The PDK used here is ASAP7 with modified .lib files: the timing, capacitance and power values were changed, while the .lef, .gds and wire RC files are unchanged. All results below are for the modified .lib, and differ from what the original PDK gives.

[config.mk]
export PLATFORM = asap7
export DESIGN_NAME = ov7670_sccb_config
export DESIGN_NICKNAME = d
export VERILOG_FILES = /design/src/rtl/ov7670_pkg.sv /design/src/rtl/ov7670_sccb_rom.sv /design/src/rtl/ov7670_sccb_config.sv
export SDC_FILE = /design/constraint.sdc
export NUM_CORES = 1
export LEC_CHECK = 0
export ABC_CLOCK_PERIOD_IN_PS = 590
export BUFFER_PORTS_ARGS = -buffer_cell BUFx2_ASAP7_75t_R
export CORE_MARGIN = 0.75
export CORE_UTILIZATION = 47
export CORNER = TC
export DETAILED_ROUTE_END_ITERATION = 8
export HOLD_SLACK_MARGIN = 2.0
export PLACE_DENSITY_LB_ADDON = 0.2
export SYNTH_ARGS = -nofsm -noshare
export SYNTH_HDL_FRONTEND = slang
export SYNTH_SLANG_ARGS = --single-unit
export TC_NLDM_LIB_FILES = /design/modified/asap7sc7p5t_AO_RVT_TT_nldm_211120.lib /design/modified/asap7sc7p5t_INVBUF_RVT_TT_nldm_220122.lib /design/modified/asap7sc7p5t_OA_RVT_TT_nldm_211120.lib /design/modified/asap7sc7p5t_SIMPLE_RVT_TT_nldm_211120.lib /design/modified/asap7sc7p5t_SEQ_RVT_TT_nldm_220123.lib
[constraint.sdc]
# times in ps, capacitances in fF
create_clock -name clk_12 -period 590 [get_ports clk_12]
set_clock_uncertainty 10 [all_clocks]
set_input_delay 88.5 -clock clk_12 [delete_from_list [all_inputs] [get_ports clk_12]]
set_output_delay 88.5 -clock clk_12 [all_outputs]
set_load 5 [all_outputs]
[src/rtl/ov7670_pkg.sv]
// Shared constants and state encoding for the OV7670 SCCB configuration block.
package ov7670_pkg;

  localparam logic [7:0]  SCCB_ID_W = 8'h42;
  localparam logic [15:0] ROM_END   = 16'hFFFF;
  localparam logic [15:0] ROM_DELAY = 16'hFFF0;

  typedef enum logic [2:0] {
    S_IDLE,
    S_FETCH,
    S_START,
    S_BITS,
    S_STOP,
    S_GAP,
    S_DELAY,
    S_FIN
  } sccb_state_t;

endpackage

[src/rtl/ov7670_sccb_rom.sv]
// Register table for the OV7670: soft reset, settle delay, then RGB444 QVGA setup.
module ov7670_sccb_rom
  import ov7670_pkg::*;
(
  input  logic [7:0]  i_idx,
  output logic [15:0] o_entry
);

  always_comb begin
    o_entry = ROM_END;
    case (i_idx)
      8'd0:    o_entry = 16'h1280;  // COM7 soft reset
      8'd1:    o_entry = ROM_DELAY;
      8'd2:    o_entry = 16'h1214;  // COM7: QVGA, RGB
      8'd3:    o_entry = 16'h8C02;  // RGB444 enable, xR GB
      8'd4:    o_entry = 16'h40D0;  // COM15 full range
      8'd5:    o_entry = 16'h1101;
      8'd6:    o_entry = 16'h3A04;
      8'd7:    o_entry = 16'h0C04;  // COM3 scaling for QVGA
      8'd8:    o_entry = 16'h3E19;
      8'd9:    o_entry = 16'h7211;
      8'd10:   o_entry = 16'h73F1;
      8'd11:   o_entry = 16'hA202;
      default: o_entry = ROM_END;
    endcase
  end

endmodule

[src/rtl/ov7670_sccb_config.sv]
// Walks the register ROM and issues one 3-phase SCCB write per entry; raises a
// sticky done once the end marker is reached.
module ov7670_sccb_config
  import ov7670_pkg::*;
#(
  parameter int CLK_HZ       = 12_000_000,
  parameter int SCCB_HZ      = 100_000,
  parameter int QTR          = CLK_HZ / (4 * SCCB_HZ),
  parameter int DELAY_CYCLES = 12_000
) (
  input  logic clk_12,
  input  logic reset_n,
  input  logic go,
  output logic sioc,
  output logic siod_o,
  output logic siod_oe,
  output logic busy,
  output logic done
);

  localparam int QW = (QTR > 1) ? $clog2(QTR) : 1;
  localparam int DW = $clog2(DELAY_CYCLES + 1);

  sccb_state_t     r_state, w_state_nxt;
  logic [7:0]      r_idx;
  logic [QW-1:0]   r_qcnt;
  logic [1:0]      r_phase;
  logic [4:0]      r_bit;
  logic [DW-1:0]   r_dcnt;
  logic [26:0]     r_frame;
  logic [15:0]     w_entry;
  logic            w_qwrap, w_last_q, w_dly_end, w_ack_slot;
  logic            w_sioc, w_siod_o, w_siod_oe;

  ov7670_sccb_rom u_rom (
    .i_idx   (r_idx),
    .o_entry (w_entry)
  );

  assign w_qwrap    = (r_qcnt == QW'(QTR - 1));
  assign w_last_q   = w_qwrap && (r_phase == 2'd3);
  assign w_dly_end  = (r_dcnt == DW'(DELAY_CYCLES - 1));
  assign w_ack_slot = (r_bit == 5'd8) || (r_bit == 5'd17) || (r_bit == 5'd26);

  // State register plus the counters and shift frame that travel with it.
  always_ff @(posedge clk_12 or negedge reset_n) begin
    if (!reset_n) begin
      r_state <= S_IDLE;
      r_idx   <= '0;
      r_qcnt  <= '0;
      r_phase <= '0;
      r_bit   <= '0;
      r_dcnt  <= '0;
      r_frame <= '0;
      busy    <= 1'b0;
      done    <= 1'b0;
    end else begin
      r_state <= w_state_nxt;
      case (r_state)
        S_IDLE: begin
          if (go) begin
            r_idx <= '0;
            busy  <= 1'b1;
            done  <= 1'b0;
          end
        end
        S_FETCH: begin
          r_qcnt  <= '0;
          r_phase <= '0;
          r_bit   <= '0;
          r_dcnt  <= '0;
          // Don't-care (acknowledge) slots carry 1 so a released line matches.
          r_frame <= {SCCB_ID_W, 1'b1, w_entry[15:8], 1'b1, w_entry[7:0], 1'b1};
        end
        S_START, S_BITS, S_STOP, S_GAP: begin
          r_qcnt <= w_qwrap ? '0 : r_qcnt + 1'b1;
          if (w_qwrap) r_phase <= r_phase + 1'b1;
          if (r_state == S_BITS && w_last_q) begin
            r_bit   <= r_bit + 1'b1;
            r_frame <= {r_frame[25:0], 1'b1};
          end
          if (r_state == S_GAP && w_last_q) r_idx <= r_idx + 1'b1;
        end
        S_DELAY: begin
          if (w_dly_end) begin
            r_dcnt <= '0;
            r_idx  <= r_idx + 1'b1;
          end else begin
            r_dcnt <= r_dcnt + 1'b1;
          end
        end
        S_FIN: begin
          busy <= 1'b0;
          done <= 1'b1;
        end
        default: ;
      endcase
    end
  end

  always_comb begin
    w_state_nxt = r_state;
    case (r_state)
      S_IDLE:  if (go) w_state_nxt = S_FETCH;
      S_FETCH: begin
        if (w_entry == ROM_END)        w_state_nxt = S_FIN;
        else if (w_entry == ROM_DELAY) w_state_nxt = S_DELAY;
        else                           w_state_nxt = S_START;
      end
      S_START: if (w_last_q) w_state_nxt = S_BITS;
      S_BITS:  if (w_last_q && r_bit == 5'd26) w_state_nxt = S_STOP;
      S_STOP:  if (w_last_q) w_state_nxt = S_GAP;
      S_GAP:   if (w_last_q) w_state_nxt = S_FETCH;
      S_DELAY: if (w_dly_end) w_state_nxt = S_FETCH;
      S_FIN:   w_state_nxt = S_IDLE;
      default: w_state_nxt = S_IDLE;
    endcase
  end

  // Bus levels per quarter; idle is SIOC high with SIOD released.
  always_comb begin
    w_sioc    = 1'b1;
    w_siod_o  = 1'b1;
    w_siod_oe = 1'b0;
    case (r_state)
      S_START: begin
        w_sioc    = (r_phase != 2'd3);
        w_siod_o  = (r_phase == 2'd0);
        w_siod_oe = (r_phase != 2'd0);
      end
      S_BITS: begin
        w_sioc    = r_phase[1];
        w_siod_o  = w_ack_slot ? 1'b1 : r_frame[26];
        w_siod_oe = !w_ack_slot;
      end
      S_STOP: begin
        w_sioc    = (r_phase != 2'd0);
        w_siod_o  = r_phase[1];
        w_siod_oe = !r_phase[1];
      end
      default: ;
    endcase
  end

  always_ff @(posedge clk_12 or negedge reset_n) begin
    if (!reset_n) begin
      sioc    <= 1'b1;
      siod_o  <= 1'b1;
      siod_oe <= 1'b0;
    end else begin
      sioc    <= w_sioc;
      siod_o  <= w_siod_o;
      siod_oe <= w_siod_oe;
    end
  end

endmodule

[asap7_excerpts/config.mk]
# Excerpt of asap7/config.mk
# A value set with ?= is a default, which the design's own settings replace.
export DONT_USE_CELLS          = *x1p*_ASAP7* *xp*_ASAP7*
export DONT_USE_CELLS          += SDF* ICG*
export IO_PLACER_H             ?= M4
export IO_PLACER_V             ?= M5
export PLACE_DENSITY ?= 0.60
export MIN_ROUTING_LAYER       ?= M2
export MIN_CLK_ROUTING_LAYER   ?= M4
export MAX_ROUTING_LAYER       ?= M7
[asap7_excerpts/tech.lef]
# Excerpt of asap7/lef/asap7_tech_1x_201209.lef
LAYER M1
  TYPE ROUTING ;
  DIRECTION VERTICAL ;
  PITCH 0.036 ;
  WIDTH 0.018 ;
END M1
LAYER M2
  TYPE ROUTING ;
  DIRECTION HORIZONTAL ;
  WIDTH 0.018 ;
  PITCH 0.045 0.036 ;
END M2
LAYER M3
  TYPE ROUTING ;
  DIRECTION VERTICAL ;
  PITCH 0.036 ;
  WIDTH 0.018 ;
END M3
LAYER M4
  TYPE ROUTING ;
  DIRECTION HORIZONTAL ;
  PITCH 0.048 ;
  WIDTH 0.024 ;
END M4
LAYER M5
  TYPE ROUTING ;
  DIRECTION VERTICAL ;
  PITCH 0.048 ;
  WIDTH 0.024 ;
END M5
LAYER M6
  TYPE ROUTING ;
  DIRECTION HORIZONTAL ;
  PITCH 0.064 ;
  WIDTH 0.032 ;
END M6
LAYER M7
  TYPE ROUTING ;
  DIRECTION VERTICAL ;
  PITCH 0.064 ;
  WIDTH 0.032 ;
  TYPE ROUTING ;
  DIRECTION VERTICAL ;
END M7
# Excerpt of asap7/lef/asap7sc7p5t_28_R_1x_220121a.lef
SITE asap7sc7p5t
  CLASS CORE ;
  SIZE 0.054 BY 0.270 ;
END asap7sc7p5t
[asap7_excerpts/setRC.tcl]
# Excerpt of asap7/setRC.tcl
# Resistance in kohm and capacitance in fF, per um of wire. Final timing uses extracted values instead.
set_layer_rc -layer M2 -resistance 4.62311E-02 -capacitance 1.84542E-01
set_layer_rc -layer M3 -resistance 3.63251E-02 -capacitance 1.53955E-01
set_layer_rc -layer M4 -resistance 2.03083E-02 -capacitance 1.89434E-01
set_layer_rc -layer M5 -resistance 1.93005E-02 -capacitance 1.71593E-01
set_layer_rc -layer M6 -resistance 1.18619E-02 -capacitance 1.76146E-01
set_layer_rc -layer M7 -resistance 1.25311E-02 -capacitance 1.47030E-01
set_wire_rc -signal -resistance 3.23151E-02 -capacitance 1.73323E-01
set_wire_rc -clock -resistance 5.13971E-02 -capacitance 1.44549E-01
[asap7_excerpts/modified/cells.lib]
/* Modified .lib (not the original ASAP7 values) */
/* Excerpt of the modified library that the flow read. It holds, for a selection of cell families,
   the type with the most instances after synthesis (run 1). Some cells of the worst setup path
   after layout (run 1) are included. Some of that path's arcs have their delay table, with only the
   index points near the path's slews and loads. Where several tables fit an arc's edges, the
   slowest sets its delay; tables that set no delay on this path are left out. The other tables are
   samples, cut to their first index points. All files have the units and conditions of the first.
   Other cells, attributes and tables are omitted. */
/* /design/modified/asap7sc7p5t_AO_RVT_TT_nldm_211120.lib (modified) */
library (asap7sc7p5t_AO_RVT_TT_nldm_211120) {
  delay_model : table_lookup;
  capacitive_load_unit (1,ff);
  leakage_power_unit : "1pW";
  time_unit : "1ps";
  voltage_unit : "1V";
  nom_voltage : 0.7;
  lu_table_template (delay_template_7x7_x1) {
    variable_1 : input_net_transition;
    variable_2 : total_output_net_capacitance;
  }
  power_lut_template (power_template_7x7_x1) {
    variable_1 : input_transition_time;
    variable_2 : total_output_net_capacitance;
  }
  cell (AO21x1_ASAP7_75t_R) {
    area : 0.08748;
    leakage_power () {
      value : 92.2131;
    }
    pin (Y) {
      direction : output;
      function : "(A1 * A2) + (B)";
      timing () {
        related_pin : "A1";
        timing_sense : positive_unate;
        timing_type : combinational;
        cell_rise (delay_template_7x7_x1) {
          index_1 ("5, 10, 20");
          index_2 ("0.72, 1.44");
          values ( \
            "21.7088, 25.9696", \
            "23.1512, 27.41", \
            "25.8009, 30.0642" \
          );
        }
      }
      internal_power () {
        related_pin : "B";
        when : "(!A1 * !A2)";
        rise_power (power_template_7x7_x1) {
          index_1 ("5, 10, 20");
          index_2 ("0.72, 1.44");
          values ( \
            "0.12634, 0.131408", \
            "0.12114, 0.125921", \
            "0.116045, 0.120075" \
          );
        }
      }
    }
    pin (A1) {
      direction : input;
      capacitance : 0.528224;
    }
    pin (A2) {
      direction : input;
      capacitance : 0.541519;
    }
    pin (B) {
      direction : input;
      capacitance : 0.5422;
    }
  }
}
/* /design/modified/asap7sc7p5t_INVBUF_RVT_TT_nldm_220122.lib (modified) */
library (asap7sc7p5t_INVBUF_RVT_TT_nldm_211120) {
  lu_table_template (delay_template_7x7_x1) {
    variable_1 : input_net_transition;
    variable_2 : total_output_net_capacitance;
  }
  cell (BUFx2_ASAP7_75t_R) {
    area : 0.0729;
    leakage_power () {
      value : 145.976;
    }
    pin (Y) {
      direction : output;
      function : "A";
      timing () {
        related_pin : "A";
        timing_sense : positive_unate;
        timing_type : combinational;
        cell_rise (delay_template_7x7_x1) {
          index_1 ("5, 10");
          index_2 ("1.44, 2.88, 5.76");
          values ( \
            "23.652, 28.2827, 36.6273", \
            "26.1347, 30.6682, 39.1656" \
          );
        }
      }
    }
    pin (A) {
      direction : input;
      capacitance : 0.619764;
    }
  }
  cell (INVx1_ASAP7_75t_R) {
    area : 0.04374;
    leakage_power () {
      value : 39.9039;
    }
    pin (Y) {
      direction : output;
      function : "!A";
      timing () {
        related_pin : "A";
        timing_sense : negative_unate;
        timing_type : combinational;
        cell_rise (delay_template_7x7_x1) {
          index_1 ("5, 10, 20");
          index_2 ("0.72, 1.44, 2.88");
          values ( \
            "7.18344, 10.2349, 16.1985", \
            "9.04733, 12.0805, 18.0054", \
            "12.0569, 15.8793, 22.0112" \
          );
        }
      }
    }
    pin (A) {
      direction : input;
      capacitance : 0.675722;
    }
  }
}
/* /design/modified/asap7sc7p5t_OA_RVT_TT_nldm_211120.lib (modified) */
library (asap7sc7p5t_OA_RVT_TT_nldm_211120) {
  lu_table_template (delay_template_7x7_x1) {
    variable_1 : input_net_transition;
    variable_2 : total_output_net_capacitance;
  }
  power_lut_template (power_template_7x7_x1) {
    variable_1 : input_transition_time;
    variable_2 : total_output_net_capacitance;
  }
  cell (OAI21x1_ASAP7_75t_R) {
    area : 0.11664;
    leakage_power () {
      value : 156.895;
    }
    pin (Y) {
      direction : output;
      function : "(!A1 * !A2) + (!B)";
      timing () {
        related_pin : "A1";
        timing_sense : negative_unate;
        timing_type : combinational;
        cell_rise (delay_template_7x7_x1) {
          index_1 ("40, 80");
          index_2 ("5.76, 11.52");
          values ( \
            "60.4686, 92.4292", \
            "78.9351, 112.281" \
          );
        }
      }
      internal_power () {
        related_pin : "B";
        when : "(!A1 * A2)";
        rise_power (power_template_7x7_x1) {
          index_1 ("5, 10");
          index_2 ("0.72, 1.44, 2.88");
          values ( \
            "0.567827, 0.573926, 0.583725", \
            "0.551287, 0.562332, 0.566347" \
          );
        }
      }
    }
    pin (A1) {
      direction : input;
      capacitance : 1.23476;
    }
    pin (A2) {
      direction : input;
      capacitance : 1.05727;
    }
    pin (B) {
      direction : input;
      capacitance : 1.38827;
    }
  }
  cell (OAI22x1_ASAP7_75t_R) {
    area : 0.1458;
    pin (Y) {
      direction : output;
      function : "(!A1 * !A2) + (!B1 * !B2)";
      timing () {
        related_pin : "B2";
        timing_sense : negative_unate;
        timing_type : combinational;
        when : "(A1 * A2 * !B1)";
        cell_rise (delay_template_7x7_x1) {
          index_1 ("80, 160");
          index_2 ("0.72, 1.44");
          values ( \
            "42.1298, 49.1892", \
            "55.8069, 65.5338" \
          );
        }
      }
    }
    pin (A1) {
      direction : input;
      capacitance : 1.188;
    }
    pin (A2) {
      direction : input;
      capacitance : 1.3411;
    }
    pin (B1) {
      direction : input;
      capacitance : 1.08641;
    }
    pin (B2) {
      direction : input;
      capacitance : 1.24519;
    }
  }
}
/* /design/modified/asap7sc7p5t_SIMPLE_RVT_TT_nldm_211120.lib (modified) */
library (asap7sc7p5t_SIMPLE_RVT_TT_nldm_211120) {
  lu_table_template (delay_template_7x7_x1) {
    variable_1 : input_net_transition;
    variable_2 : total_output_net_capacitance;
  }
  cell (AND3x1_ASAP7_75t_R) {
    area : 0.08748;
    leakage_power () {
      value : 81.6156;
    }
    pin (Y) {
      direction : output;
      function : "(A * B * C)";
      timing () {
        related_pin : "A";
        timing_sense : positive_unate;
        timing_type : combinational;
        cell_rise (delay_template_7x7_x1) {
          index_1 ("5, 10");
          index_2 ("0.72, 1.44, 2.88");
          values ( \
            "21.2461, 24.915, 31.1896", \
            "22.503, 26.2178, 32.4203" \
          );
        }
      }
    }
    pin (A) {
      direction : input;
      capacitance : 0.53078;
    }
    pin (B) {
      direction : input;
      capacitance : 0.497714;
    }
    pin (C) {
      direction : input;
      capacitance : 0.497061;
    }
  }
  cell (NAND2x1_ASAP7_75t_R) {
    area : 0.08748;
    leakage_power () {
      value : 117.694;
    }
    pin (Y) {
      direction : output;
      function : "(!A) + (!B)";
    }
    pin (A) {
      direction : input;
      capacitance : 0.792146;
    }
    pin (B) {
      direction : input;
      capacitance : 0.792265;
    }
  }
  cell (NAND3x2_ASAP7_75t_R) {
    area : 0.2916;
    pin (Y) {
      direction : output;
      function : "(!A) + (!B) + (!C)";
      timing () {
        related_pin : "A";
        timing_sense : negative_unate;
        timing_type : combinational;
        cell_fall (delay_template_7x7_x1) {
          index_1 ("80, 160");
          index_2 ("2.88, 5.76, 11.52");
          values ( \
            "28.7272, 39.6513, 56.5734", \
            "34.5809, 49.5342, 72.5779" \
          );
        }
      }
    }
    pin (A) {
      direction : input;
      capacitance : 2.11507;
    }
    pin (B) {
      direction : input;
      capacitance : 2.0675;
    }
    pin (C) {
      direction : input;
      capacitance : 1.90774;
    }
  }
  cell (NOR2x1_ASAP7_75t_R) {
    area : 0.08748;
    leakage_power () {
      value : 84.5247;
    }
    pin (Y) {
      direction : output;
      function : "(!A * !B)";
      timing () {
        related_pin : "A";
        timing_sense : negative_unate;
        timing_type : combinational;
        cell_rise (delay_template_7x7_x1) {
          index_1 ("5, 10, 20");
          index_2 ("0.72, 1.44");
          values ( \
            "13.3894, 17.437", \
            "15.5586, 19.6382", \
            "19.0027, 23.5422" \
          );
        }
      }
    }
    pin (A) {
      direction : input;
      capacitance : 0.831129;
    }
    pin (B) {
      direction : input;
      capacitance : 0.844259;
    }
  }
  cell (OR3x1_ASAP7_75t_R) {
    area : 0.08748;
    leakage_power () {
      value : 101.75;
    }
    pin (Y) {
      direction : output;
      function : "(A) + (B) + (C)";
    }
    pin (A) {
      direction : input;
      capacitance : 0.632915;
    }
    pin (B) {
      direction : input;
      capacitance : 0.591776;
    }
    pin (C) {
      direction : input;
      capacitance : 0.592082;
    }
  }
  cell (OR4x1_ASAP7_75t_R) {
    area : 0.10206;
    pin (Y) {
      direction : output;
      function : "(A) + (B) + (C) + (D)";
      timing () {
        related_pin : "C";
        timing_sense : positive_unate;
        timing_type : combinational;
        cell_fall (delay_template_7x7_x1) {
          index_1 ("40, 80, 160");
          index_2 ("1.44, 2.88");
          values ( \
            "67.6437, 77.1163", \
            "76.5495, 86.3919", \
            "89.6429, 99.9236" \
          );
        }
      }
    }
    pin (A) {
      direction : input;
      capacitance : 0.637907;
    }
    pin (B) {
      direction : input;
      capacitance : 0.590485;
    }
    pin (C) {
      direction : input;
      capacitance : 0.586121;
    }
    pin (D) {
      direction : input;
      capacitance : 0.606938;
    }
  }
  cell (TIEHIx1_ASAP7_75t_R) {
    area : 0.04374;
    leakage_power () {
      value : 0.754076;
    }
    pin (H) {
      direction : output;
      function : "1";
    }
  }
  cell (XOR2x2_ASAP7_75t_R) {
    area : 0.16038;
    leakage_power () {
      value : 291.94;
    }
    pin (Y) {
      direction : output;
      function : "(A * !B) + (!A * B)";
      timing () {
        related_pin : "A";
        timing_sense : positive_unate;
        timing_type : combinational;
        when : "!B";
        cell_rise (delay_template_7x7_x1) {
          index_1 ("5, 10, 20");
          index_2 ("1.44, 2.88");
          values ( \
            "28.6687, 33.5308", \
            "30.17, 35.0287", \
            "32.9537, 37.7898" \
          );
        }
      }
    }
    pin (A) {
      direction : input;
      capacitance : 0.939254;
    }
    pin (B) {
      direction : input;
      capacitance : 0.991472;
    }
  }
}
/* /design/modified/asap7sc7p5t_SEQ_RVT_TT_nldm_220123.lib (modified) */
library (asap7sc7p5t_SEQ_RVT_TT_nldm_220123) {
  lu_table_template (delay_template_7x7) {
    variable_1 : input_net_transition;
    variable_2 : total_output_net_capacitance;
  }
  power_lut_template (passive_power_template_7x1) {
    variable_1 : input_transition_time;
  }
  cell (DFFASRHQNx1_ASAP7_75t_R) {
    area : 0.37908;
    leakage_power () {
      value : 207.76;
    }
    pin (QN) {
      direction : output;
      function : "IQN";
      timing () {
        related_pin : "CLK";
        timing_sense : non_unate;
        timing_type : rising_edge;
        cell_fall (delay_template_7x7) {
          index_1 ("20, 40");
          index_2 ("2.88, 5.76");
          values ( \
            "60.7372, 72.0197", \
            "65.4981, 76.7839" \
          );
        }
      }
    }
    pin (CLK) {
      direction : input;
      capacitance : 0.439754;
      internal_power () {
        when : "(!D * !RESETN * !SETN * !QN)";
        rise_power (passive_power_template_7x1) {
          index_1 ("5, 10");
          values ( \
            "0.360469, 0.356546" \
          );
        }
      }
    }
    pin (D) {
      direction : input;
      capacitance : 0.533595;
    }
    pin (RESETN) {
      direction : input;
      capacitance : 0.7028;
    }
    pin (SETN) {
      direction : input;
      capacitance : 1.02548;
    }
    ff (IQN,IQNN) {
      clear : "!SETN";
      clocked_on : "CLK";
      next_state : "!D";
      preset : "!RESETN";
    }
  }
}
# results with the modified .lib
-- Word level (Yosys, flattened, before mapping)
Memories as Yosys holds them, arrays and structs flattened.
Cells that the tools add are included.
- register bits: 69
- input port bits: 3
- bits in read-only memories: 256
- memories kept: 1
- memory list (memory ; depth ; bits a word ; read ports ; clocked after Yosys merged registers in ; wr ports ; line ; text):
    (no name shown) ; 16 ; 16 ; 1 ; 0 ; 0 ; ov7670_sccb_rom.sv:11 ; case (i_idx)
- reductions and logical operators: 22
- eq/ne operators: 25
- add/subtract/negate cells: 5
- muxes and demuxes: 32
- operator list (cell ; count):
    $pmux 27 s2 ; 1
    $eq 16x16->1 const B ; 2
    $pmux 14 s2 ; 1
    $mux 27 ; 1
    $mux 3 ; 8
    $mux 8 ; 3
    $pmux 3 s8 ; 1
    $pmux 8 s3 ; 1
    $pmux 5 s2 ; 2
    $ne 2x2->1 const B ; 9
    $mux 16 ; 1
    $eq 5x5->1 const B ; 3
    $add 14x1->14 const B ; 1
    $eq 14x14->1 const B ; 1
    $mux 14 ; 1
    $eq 3x3->1 const B ; 4
    $add 5x1->5 const B ; 2
    $mux 5 ; 2
    $pmux 1 s3 ; 3
    $add 8x1->8 const B ; 1
    $reduce_bool 2->1 ; 4
    $eq 3x2->1 const B ; 2
    $reduce_and 2->1 ; 3
    $reduce_and 6->1 ; 1
    18 further kinds ; 26

-- Depth between registers and ports, before layout
Gate-level depths: netlist (run 1).
- depth after elaboration: 6
- gate-level depth with buffers: 7
- gate-level depth less buffers: 5

-- Hierarchy
A second synthesis (run 1) with hierarchy kept.
- cells, all modules: 443
- area, all modules: 62.125 um^2
- by module, submodules not included (module ; times used ; cells an instance ; area each (um^2)):
    ov7670_sccb_config ; 1 ; 385 ; 56.847
    ov7670_sccb_rom ; 1 ; 58 ; 5.278

-- Worst setup path after synthesis (run 1)
OpenSTA, ideal clock, no wires.
- path type: reg-to-reg
- start: register r_dcnt[2]
- end: register r_idx[3]
- library setup time: 20.0 ps
- data required time: 560.0 ps
- slack: 202.6 ps
- cell stages (with the launch flop): 6
- arrival time: 357.4 ps
- period minus slack after synthesis: 387.4 ps
- path through: DFFASRHQNx1 > OR4x1 > OR4x1 > OAI21x1 > NAND3x2 > OAI22x1
- cells in the longest elaborated chain, start to end: 3
- RTL lines (item ; line ; text):
    from (decl) ; ov7670_sccb_config.sv:29 ; logic [DW-1:0] r_dcnt;
    from (signal assigned) ; ov7670_sccb_config.sv:89 ; r_dcnt <= r_dcnt + 1'b1;
    $eq 14x14->1 ; ov7670_sccb_config.sv:42 ; assign w_dly_end = (r_dcnt == DW'(DELAY_CYCLES - 1));
    $ne 2x2->1 (no line) ; n/a ;
    $reduce_and 4->1 (no line) ; n/a ;
    to (signal assigned) ; ov7670_sccb_config.sv:82 ; if (r_state == S_GAP && w_last_q) r_idx <= r_idx + 1'b1;
    to (signal assigned) ; ov7670_sccb_config.sv:87 ; r_idx <= r_idx + 1'b1;
    to (decl) ; ov7670_sccb_config.sv:25 ; logic [7:0] r_idx;
Every way passes these cells.
A chain may end at the register's enable or synchronous reset.

-- Worst setup path after layout (run 1)
- start: register r_dcnt[2]
- end: register r_idx[6]
Same word-level chain as after synthesis.

-- Cells and area after synthesis (run 1), for the excerpt's cell types
- cells by type (library cell ; count ; area of all instances (um^2)):
    DFFASRHQNx1 ; 69 ; 26.157
    INVx1 ; 37 ; 1.618
    AO21x1 ; 31 ; 2.712
    OAI21x1 ; 29 ; 3.383
    OR3x1 ; 27 ; 2.362
    AND3x1 ; 24 ; 2.100
    BUFx2 ; 24 ; 1.750
    NAND2x1 ; 18 ; 1.575
    OAI22x1 ; 14 ; 2.041
    NOR2x1 ; 12 ; 1.050
    OR4x1 ; 11 ; 1.123
    XOR2x2 ; 4 ; 0.642
    NAND3x2 ; 1 ; 0.292
    TIEHIx1 ; 1 ; 0.044
    types not in the excerpt (18) ; 112 ; 12.903
    total ; 414 ; 59.749

-- Worst setup path after layout (run 1), arc by arc
With extracted wires. A load is pins plus wire; the timer also models wire resistance, so a delay can differ from the table's value at that load.
- path type: reg-to-reg
- launch clock arrival: 94.9 ps
- arcs (library cell ; arc ; edge in and out ; wire delay to the input (ps) ; input transition (ps) ; load capacitance (fF) ; cell delay (ps)):
    DFFASRHQNx1 ; CLK to QN ; rise to fall ; 0.0 ; 31.9 ; 4.80 ; 71.0
    OR4x1 ; C to Y ; fall to fall ; 0.3 ; 44.8 ; 2.31 ; 74.4
    OR4x1 ; D to Y ; fall to fall ; 0.2 ; 37.3 ; 2.64 ; 74.8
    OAI21x1 ; A1 to Y ; fall to rise ; 0.2 ; 40.9 ; 7.29 ; 68.8
    NAND3x2 ; A to Y ; rise to fall ; 1.3 ; 108.5 ; 10.66 ; 59.0
    OAI22x1 ; B2 to Y ; fall to rise ; 0.5 ; 83.1 ; 0.78 ; 43.2
- arrival time: 488.5 ps
- data required time: 653.1 ps
- slack: 164.6 ps

# results with the modified .lib
==> impl_metrics.yaml, run 1 <==
clocking:
  clk_pin_slew_ps: 32
  cts_buffers: 9
  htreeDepth: 3
  cts_hold_buf: 0
  cts_tree: "built"
  cts_sinks: 69
  root_buffer: "BUFx4"
  insertion_delay_ps: 95
  cts_setup_buffers: 0
  cts_resized: 0
  clk_path_buf_depth: 2
logic_synthesis:
  synthTopCellsByArea: "DFFASRHQNx1, OAI21x1, AO21x1"
  synthesis.instances: 414
  synth.avg_cell_area_um2: 0.1443
  synth_top_area_frac: 0.4378
  synth_seq_area_share: 0.4378
  ys_seq_elements: 69
  synth_area_leader_cell: "DFFASRHQNx1"
  synthArstFlopShare: 1.000
  syn_area_um2: 59.75
  synth_ff_type: "DFFASRHQNx1"
  ys_warn_count: 1
  synth_cell_types: 32
floorplan:
  die_w_um: 12.77
  dieArea_um2: 163.2
  core_area_um2: 124.3
  start_util: 0.4805
  io_pins: 8
  die_h_um: 12.77
  row_count: 41
cells_and_area:
  drive_gt1_frac: 0.1996
  area_growth_pct: 9.541
  stdcell_count: 563
  final_nets: 480
  mostFrequentLayoutCells: "DFFASRHQNx1, TIEHIx1, INVx1"
  diodes: 0
setup_path:
  required_ps: 653
  cp_max_fo: 9
  worstPathArrival_ps: 489
  startpoint_type: "flip-flop"
  crit_type: "flip-flop to flip-flop"
  endpoint_kind: "flip-flop"
sta:
  setup_violations: 0
  grt_setup_unrepaired: "false"
  max_freq_ghz: 2.351
  final.period_utilization: 0.7211
  worstMarginPinSlew_ps: 195.3
  setup-tns-final_ps: 0
  slew_headroom: 0.3898
  min_period_ps: 425.4
  hold_violations: 0
  drv_slew: 0
pwr:
  p_seq_frac: 0.336
  sw_frac_of_total: 0.3835
  clkPwrFrac: 0.127
  p_leak_nw: 38.17
  switching_power_mw: 0.3111
  p_comb_frac: 0.537
  power.density_nw_per_um2: 12400
  intPower_mw: 0.5002
  vdd_drop_max_mv: 7.004
routing:
  ant_nets: 0
  routed_wl_um: 1030
  viasPerCell: 7.249
  drcViolationCount: 0
  initialDrtViolationCount: 160
  routedWlPerCell_um: 1.829
  dr.pass1.iters: 2
  via_count: 4081
placed_design:
  place_hpwl_um: 693.9
  port_buffers: 7
  placed_cells: 548
  routabilityCongestion: 0.5118
global_route:
  gr-usage-all-layers: 0.08220
  overflow: 0
  grt_pass1_vias: 3729
  grt_max_degree: 47
  grt_pass1_wl_um: 1733
hold_path:
  worstHoldPathType: "input port to async pin"
flow_run:
  maxCapViolCount: 0
status:
  outcome: "complete, no violations"
kinds of logic after synthesis:
family / after synthesis / synth area share
buf+inv: 62 / 0.05783
compound gates: 139 / 0.2755
flops: 69 / 0.4378
xor+xnor: 7 / 0.01879
other cells: 1 / 0.0007321
simple gates: 136 / 0.2094
cell usage after synthesis, types with 2 or more instances:
cell / number
AND2x2: 23
AND3x1: 24
AND4x1: 5
AO21x1: 31
AO221x1: 10
AO22x1: 2
AO31x2: 2
AO32x1: 5
AOI211x1: 3
AOI21x1: 9
AOI22x1: 7
BUFx2: 24
DFFASRHQNx1: 69
INVx1: 37
NAND2x1: 18
NOR2x1: 12
OA211x2: 5
OA21x2: 21
OAI21x1: 29
OAI22x1: 14
OR2x2: 11
OR3x1: 27
OR4x1: 11
OR5x1: 2
XNOR2x2: 3
XOR2x2: 4
stage by stage:
step	power [mW]	cell area, um^2	hold WS, ps	utilization	setup slack (ps)
6_report	0.8113	65.45	25.93	0.5264	164.6
5_1_grt	0.8412	65.45	29.45	0.5264	148.3
4_1_cts	0.8127	65.45	27.36	0.5264	164.9
3_5_place_dp	0.7120	63.98	40.38	0.5145	172.4
3_3_place_gp	0.7086	63.98	40.28	0.5145	180.0
2_1_floorplan	0.6855	62.72	37.97	-	202.6
power groups by stage:
stage          registers [mW]  clock network, mW  logic (mW)
2_1_floorplan           0.253                  0       0.433
3_3_place_gp            0.278                  0       0.431
3_5_place_dp            0.278                  0       0.434
4_1_cts                 0.272              0.105       0.435
5_1_grt                 0.276              0.110       0.455
6_report                0.273              0.103       0.435
critical path, cell delays in order (launching register included):
cell and delay [ps]:
DFFASRHQNx1 71, OR4x1 74, OR4x1 75, OAI21x1 69, NAND3x2 59, OAI22x1 43
cell type report:
type | instances | area (um^2)
clock inverter | 5 | 0.3791
inverter | 37 | 1.618
timing repair buffer | 9 | 0.6998
fill | 633 | 58.89
clock buffer | 10 | 1.094
tap | 82 | 2.391
tie | 69 | 3.018
multi-input combinational | 282 | 30.09
sequential | 69 | 26.16
sequential cells by signal (all words and copies together), names as in the netlist:
signal and flops:
r_bit 5, r_qcnt 5, r_frame 27, sioc 1, r_phase 2, siod_oe 1, r_idx 8, siod_o 1
busy 1, done 1, r_dcnt 14, r_state 3
final timing paths:
path	start	end	slack [ps]	cells after the start
worst max register to register	r_dcnt[2]	r_idx[6]	165	5
worst min register to register	r_frame[0]	r_frame[0]	40	1
max in group asynchronous	reset_n	r_frame[20]	393	2
worst max-delay path	r_dcnt[2]	r_idx[6]	165	5
worst min-delay path	reset_n	r_idx[7]	26	1
min in group clk_12	go	done	36	3
per-layer routing:
| metal | track usage | vias to the layer above | share of wire | wire (um) |
|---|---|---|---|---|
| M7 | 0 | - | 0 | 0 |
| M6 | 0 | 0 | 0 | 0 |
| M5 | 0.02832 | 0 | 0.019 | 20 |
| M4 | 0.01978 | 16 | 0.074 | 76 |
| M3 | 0.1661 | 176 | 0.52 | 531 |
| M2 | 0.1898 | 2355 | 0.39 | 402 |
| M1 | - | 1534 | - | - |
No activity file was read; power rests on OpenSTA's default activity.
==> run 2: changes to the inputs <==
Settings changed: ABC_CLOCK_PERIOD_IN_PS 590 to 370.
Clock period 590 ps to 370 ps, I/O delays scaled along.
# results with the modified .lib
==> run 2 against run 1 <==
Net effect:
- sequential cell count unchanged
- die area unchanged
- core utilization up 2.9 points
- non-clock buffer count up 34
- clock-buffer cell count up 1
- design area up 5.5%
- critical path type unchanged
- critical path depth up 1
- hold slack worse by 21 ps
==> impl_metrics.yaml, run 2 (synthesized netlist as in run 1, its figures left out) <==
pwr:
  power.density_nw_per_um2: 20340
  p_leak_nw: 45.20
  vdd_drop_max_mv: 10.61
floorplan:
  core_area_um2: 124.3
  start_util: 0.4805
  die_w_um: 12.77
  dieArea_um2: 163.2
  io_pins: 8
  row_count: 41
  die_h_um: 12.77
placed_design:
  postPlaceCellArea_um2: 66.86
  place_hpwl_um: 761.6
  port_buffers: 7
  routabilityCongestion: 0.5155
clocking:
  root_buffer: "BUFx4"
  clk_path_buf_depth: 2
  htreeDepth: 3
  insertion_delay_ps: 96
  cts_sinks: 69
  cts_tree: "built"
  clk_pin_slew_ps: 33
  cts_buffers: 9
routing:
  dr.pass1.iters: 4
  initialDrtViolationCount: 80
  ant_nets: 0
  routed_wl_um: 1062
  routedWlPerCell_um: 1.776
  viasPerCell: 7.092
  drcViolationCount: 0
  via_count: 4241
hold_path:
  worstHoldPathType: "input port to async pin"
status:
  outcome: "complete, no violations"
cells_and_area:
  largest_register_ffs: 27
  final_util: 0.5553
  diodes: 0
  final_nets: 514
  nFillCells: 672
  top_register: "r_frame"
  seqCellArea_um2: 26.16
  mostFrequentLayoutCells: "DFFASRHQNx1, TIEHIx1, INVx1"
  reg_top3: "r_frame x27, r_dcnt x14, r_idx x8"
  multi_input_area_um2: 30.11
  stdcell_area_um2: 69.05
  drive_gt1_frac: 0.2558
  area_growth_pct: 15.57
sta:
  drv_slew: 0
  min_period_ps: 360.2
  hold_violations: 0
  max_freq_ghz: 2.777
  worstMarginPinSlew_ps: 153.5
  slew_headroom: 0.5203
  grt_setup_unrepaired: "false"
  setup-tns-final_ps: 0
  final.period_utilization: 0.9734
  setup_violations: 0
global_route:
  grt_pass1_wl_um: 1794
  gr-usage-all-layers: 0.08427
  grt_max_degree: 35
  grt_pass1_vias: 3817
  overflow: 0
setup_path:
  worstPathArrival_ps: 436
  required_ps: 446
  cp_max_fo: 8
  crit_type: "flip-flop to flip-flop"
  startpoint_type: "flip-flop"
  endpoint_kind: "flip-flop"
flow_run:
  maxCapViolCount: 0
-- run 2: per-stage QoR --
stage               instances  hold WS, ps  power, mW  setup slack, ps
global route              598        2.317      1.453           0.3738
detailed placement        579        41.85      1.204            12.15
global placement          579        40.03      1.200            15.21
floorplan                 482        23.10      1.093           0.3717
finish                    598        4.635      1.405            9.834
CTS                       597        5.290      1.409            6.090
-- run 2: worst paths after layout --
kind                             start          end  slack, ps  cells past startpoint
min                            reset_n     r_idx[7]          5                      2
max reg2reg                  r_dcnt[0]     r_idx[6]         10                      6
max                          r_dcnt[0]     r_idx[6]         10                      6
max in group asynchronous      reset_n     r_idx[6]        230                      3
min reg2reg                r_frame[20]  r_frame[21]         40                      1
min in group clk_12                 go         done         24                      4
-- run 2: report_power, final --
| part | internal, mW | switching [mW] |
|---|---|---|
| Clock | 0.122 | 0.0850 |
| Sequential | 0.347 | 0.0570 |
| Combinational | 0.421 | 0.372 |
-- run 2: area by class of cell --
class	count	share of cell area
Timing Repair Buffer	43	0.05532
Inverter	37	0.02344
Tie cell	69	0.04371
Tap cell	82	0.03463
Clock buffer	11	0.02259
Sequential cell	69	0.3788
Clock inverter	5	0.005490
Multi-Input combinational cell	282	0.4360
-- run 2: routing by layer --
layer,global-route usage,wire length (um),up-vias
M1,-,-,1603
M2,0.2006,420,2440
M3,0.1672,548,186
M4,0.02711,79,12
M5,0.01888,14,0
M6,0,0,0
M7,0,0,-
-- run 2: what timing repair did --
| item | 4_1_cts | 5_1_grt |
|---|---|---|
| endpoints found under the hold margin | 31 | 0 |
| hold buffers | 2 | 0 |
| endpoints found under the setup margin | 0 | 5 |
| setup buffers | 0 | 1 |
| resized for setup | 0 | 1 |
-- run 2: critical path, stage by stage, from the launching register on --
cell and delay, ps:
DFFASRHQNx1 62, OR4x1 67, OR4x1 69, OAI21x1 45, BUFx3 48, AND3x1 30
OAI22x1 19
==> run 3: changes to the inputs <==
Settings changed: SYNTH_HIERARCHICAL set to 1, SYNTH_MINIMUM_KEEP_SIZE set to 0.
# results with the modified .lib
==> run 3 against run 2 <==
Net effect:
- the run now ends with negative setup slack unresolved
- critical path depth is 4 higher
- sequential power shrank 58%
- sequential share of layout area down 3.3 points
- critical endpoint is now r_state[2]
==> impl_metrics.yaml, run 3 <==
status:
  outcome: "complete, but fails checks"
  violations: "negative setup slack"
routing:
  wl_m4_um: 94
  initialDrtViolationCount: 153
  via_count: 4834
  drcViolationCount: 0
  wl_m2_um: 494
  dr_wl_m3_um: 616
  dr.pass1.iters: 4
  top_layer: "M5"
  viasPerCell: 7.130
  routed_wl_um: 1221
  ant_nets: 0
  routedWlPerCell_um: 1.801
logic_synthesis:
  synth_seq_area_share: 0.4210
  synth.avg_cell_area_um2: 0.1402
  synth_ff_type: "DFFASRHQNx1"
  synth_top_area_frac: 0.4210
  ys_seq_elements: 69
  synth_area_leader_cell: "DFFASRHQNx1"
  syn_area_um2: 62.13
  synthArstFlopShare: 1.000
  synth_cell_types: 37
  ys_warn_count: 33
  synth.most_common_cell: "DFFASRHQNx1"
  synth_common_cells: "DFFASRHQNx1, INVx1, AO21x1, NAND2x1, AND3x1"
  synthesis.instances: 443
  synthTopCellsByArea: "DFFASRHQNx1, AO21x1, NAND2x1"
global_route:
  overflow: 0
  gr-usage-all-layers: 0.09036
  grt_pass1_wl_um: 1953
  grt_pass1_vias: 4200
  grt_max_degree: 31
setup_path:
  required_ps: 436
  worstPathArrival_ps: 461
  rrSetupSlack_ps: -26
  timing.rr.end: "r_state[2]"
  r2r-start: "r_idx[1]"
  reg2regPathDepth: 10
  cp_max_fo: 7
  crit_type: "flip-flop to flip-flop"
  startpoint_type: "flip-flop"
  endpoint_kind: "flip-flop"
clocking:
  htreeDepth: 3
  clk_pin_slew_ps: 31
  cts_sinks: 69
  root_buffer: "BUFx4"
  cts_tree: "built"
  insertion_delay_ps: 93
  cts_buffers: 9
  clk_path_buf_depth: 2
pwr:
  power.density_nw_per_um2: 4411
  power_mw: 0.3339
  vdd_drop_max_mv: 2.409
  p_leak_nw: 69.20
sta:
  worstMarginPinSlew_ps: 123.8
  slew_headroom: 0.6130
  hold_violations: 0
  final.period_utilization: 1.069
  min_period_ps: 395.6
  setup_ws_ps: -25.55
  setup_violations: 7
  drv_slew: 0
  max_freq_ghz: 2.528
  grt_setup_unrepaired: "true"
cells_and_area:
  multi_input_area_um2: 32.73
  nFillCells: 705
  seqCellArea_um2: 26.16
  reg_top3: "r_frame x27, r_dcnt x14, r_idx x8"
  final_nets: 592
  diodes: 0
  area_growth_pct: 21.85
  largest_register_ffs: 27
  drive_gt1_frac: 0.3232
  mostFrequentLayoutCells: "DFFASRHQNx1, TIEHIx1, BUFx3"
  top_register: "r_frame"
placed_design:
  port_buffers: 7
  routabilityCongestion: 0.5452
  dp_worst_setup_slack_ps: -24.42
  place_hpwl_um: 838.5
floorplan:
  die_w_um: 13.00
  io_pins: 8
  start_util: 0.4785
  row_count: 42
  dieArea_um2: 168.9
  die_h_um: 13.00
  core_area_um2: 129.8
hold_path:
  min_to: "done"
  worstHoldPathType: "input port to flip-flop"
  hold_depth: 3
  hold_start: "go"
flow_run:
  maxCapViolCount: 0
run 3: changes by cell type in the layout (fill, tap and decap cells not counted), sizes merged, moves of 9 or more:
cell / delta
OR4: +9
OAI21: -18
OA211: +13
AO21: +10
AOI21: +13
AO221: -10
BUF: +44
AND2: -12
NAND2: +12
run 3: critical path: stages, from the launching register on:
cell	delay [ps]
DFFASRHQNx1	61
INVx3	20
BUFx6f	33
AO21x1	31
NAND2x1	21
AO21x1	35
AND4x1	31
AND5x1	39
AND5x1	39
AO21x1	25
AO32x1	31
run 3: power breakdown:
part	switching, mW	internal, mW
combinational	0.00958	0.00194
sequential	0	0.170
clock	0.0777	0.0749
run 3: stage by stage:
stage | hold WS [ps] | instance area [um^2] | utilization | cells | TNS [ps]
final | 13.95 | 75.70 | 0.5831 | 678 | -63.97
after detailed placement | 39.98 | 72.17 | 0.5559 | 645 | -127.9
after floorplan | 23.10 | 65.25 | - | 511 | -115.3
after global placement | 39.84 | 72.17 | 0.5559 | 645 | -116.6
after CTS | 11.75 | 74.52 | 0.5740 | 669 | -52.84
after global routing | 9.869 | 75.70 | 0.5831 | 678 | -168.9
run 3: layout make-up:
class,instances,area share
multi-input cells,311,0.4324
flip-flops and latches,69,0.3455
repair buffers,87,0.1054
tie cells,69,0.03987
well taps,84,0.03236
inverters,42,0.02639
clock buffers,11,0.01406
clock inverters,5,0.004045
run 3: cell families (layout without fill, tap and decap cells):
group,count (synthesis),count (layout),synth area share
simple gates,164,165,0.2438
xor+xnor,6,6,0.01549
compound gates,137,140,0.2546
other cells,1,69,0.0007041
flops,69,69,0.4210
buf+inv,66,145,0.06430
run 3: repair_timing:
item	4_1_cts	5_1_grt
gates cloned	2	2
setup endpoints to repair	14	31
setup buffers	3	7
pin swaps	14	10
resized for setup	13	8
hold buffers	3	0
endpoints found under the hold margin	29	0
run 3: routing by layer:
layer | GRT usage | vias up
M7 | 0 | -
M6 | 0 | 0
M5 | 0.01903 | 0
M4 | 0.02525 | 18
M3 | 0.1776 | 231
M2 | 0.2214 | 2766
M1 | - | 1819
run 3: worst max-delay path by stage:
stage	start	end	slack [ps]
floorplan	r_idx[0]	r_state[2]	-54
global placement	r_idx[2]	r_state[2]	-20
detailed placement	r_idx[3]	r_state[2]	-24
CTS	r_idx[1]	r_state[2]	-24
global route	r_idx[1]	r_state[2]	-36
finish	r_idx[1]	r_state[2]	-26
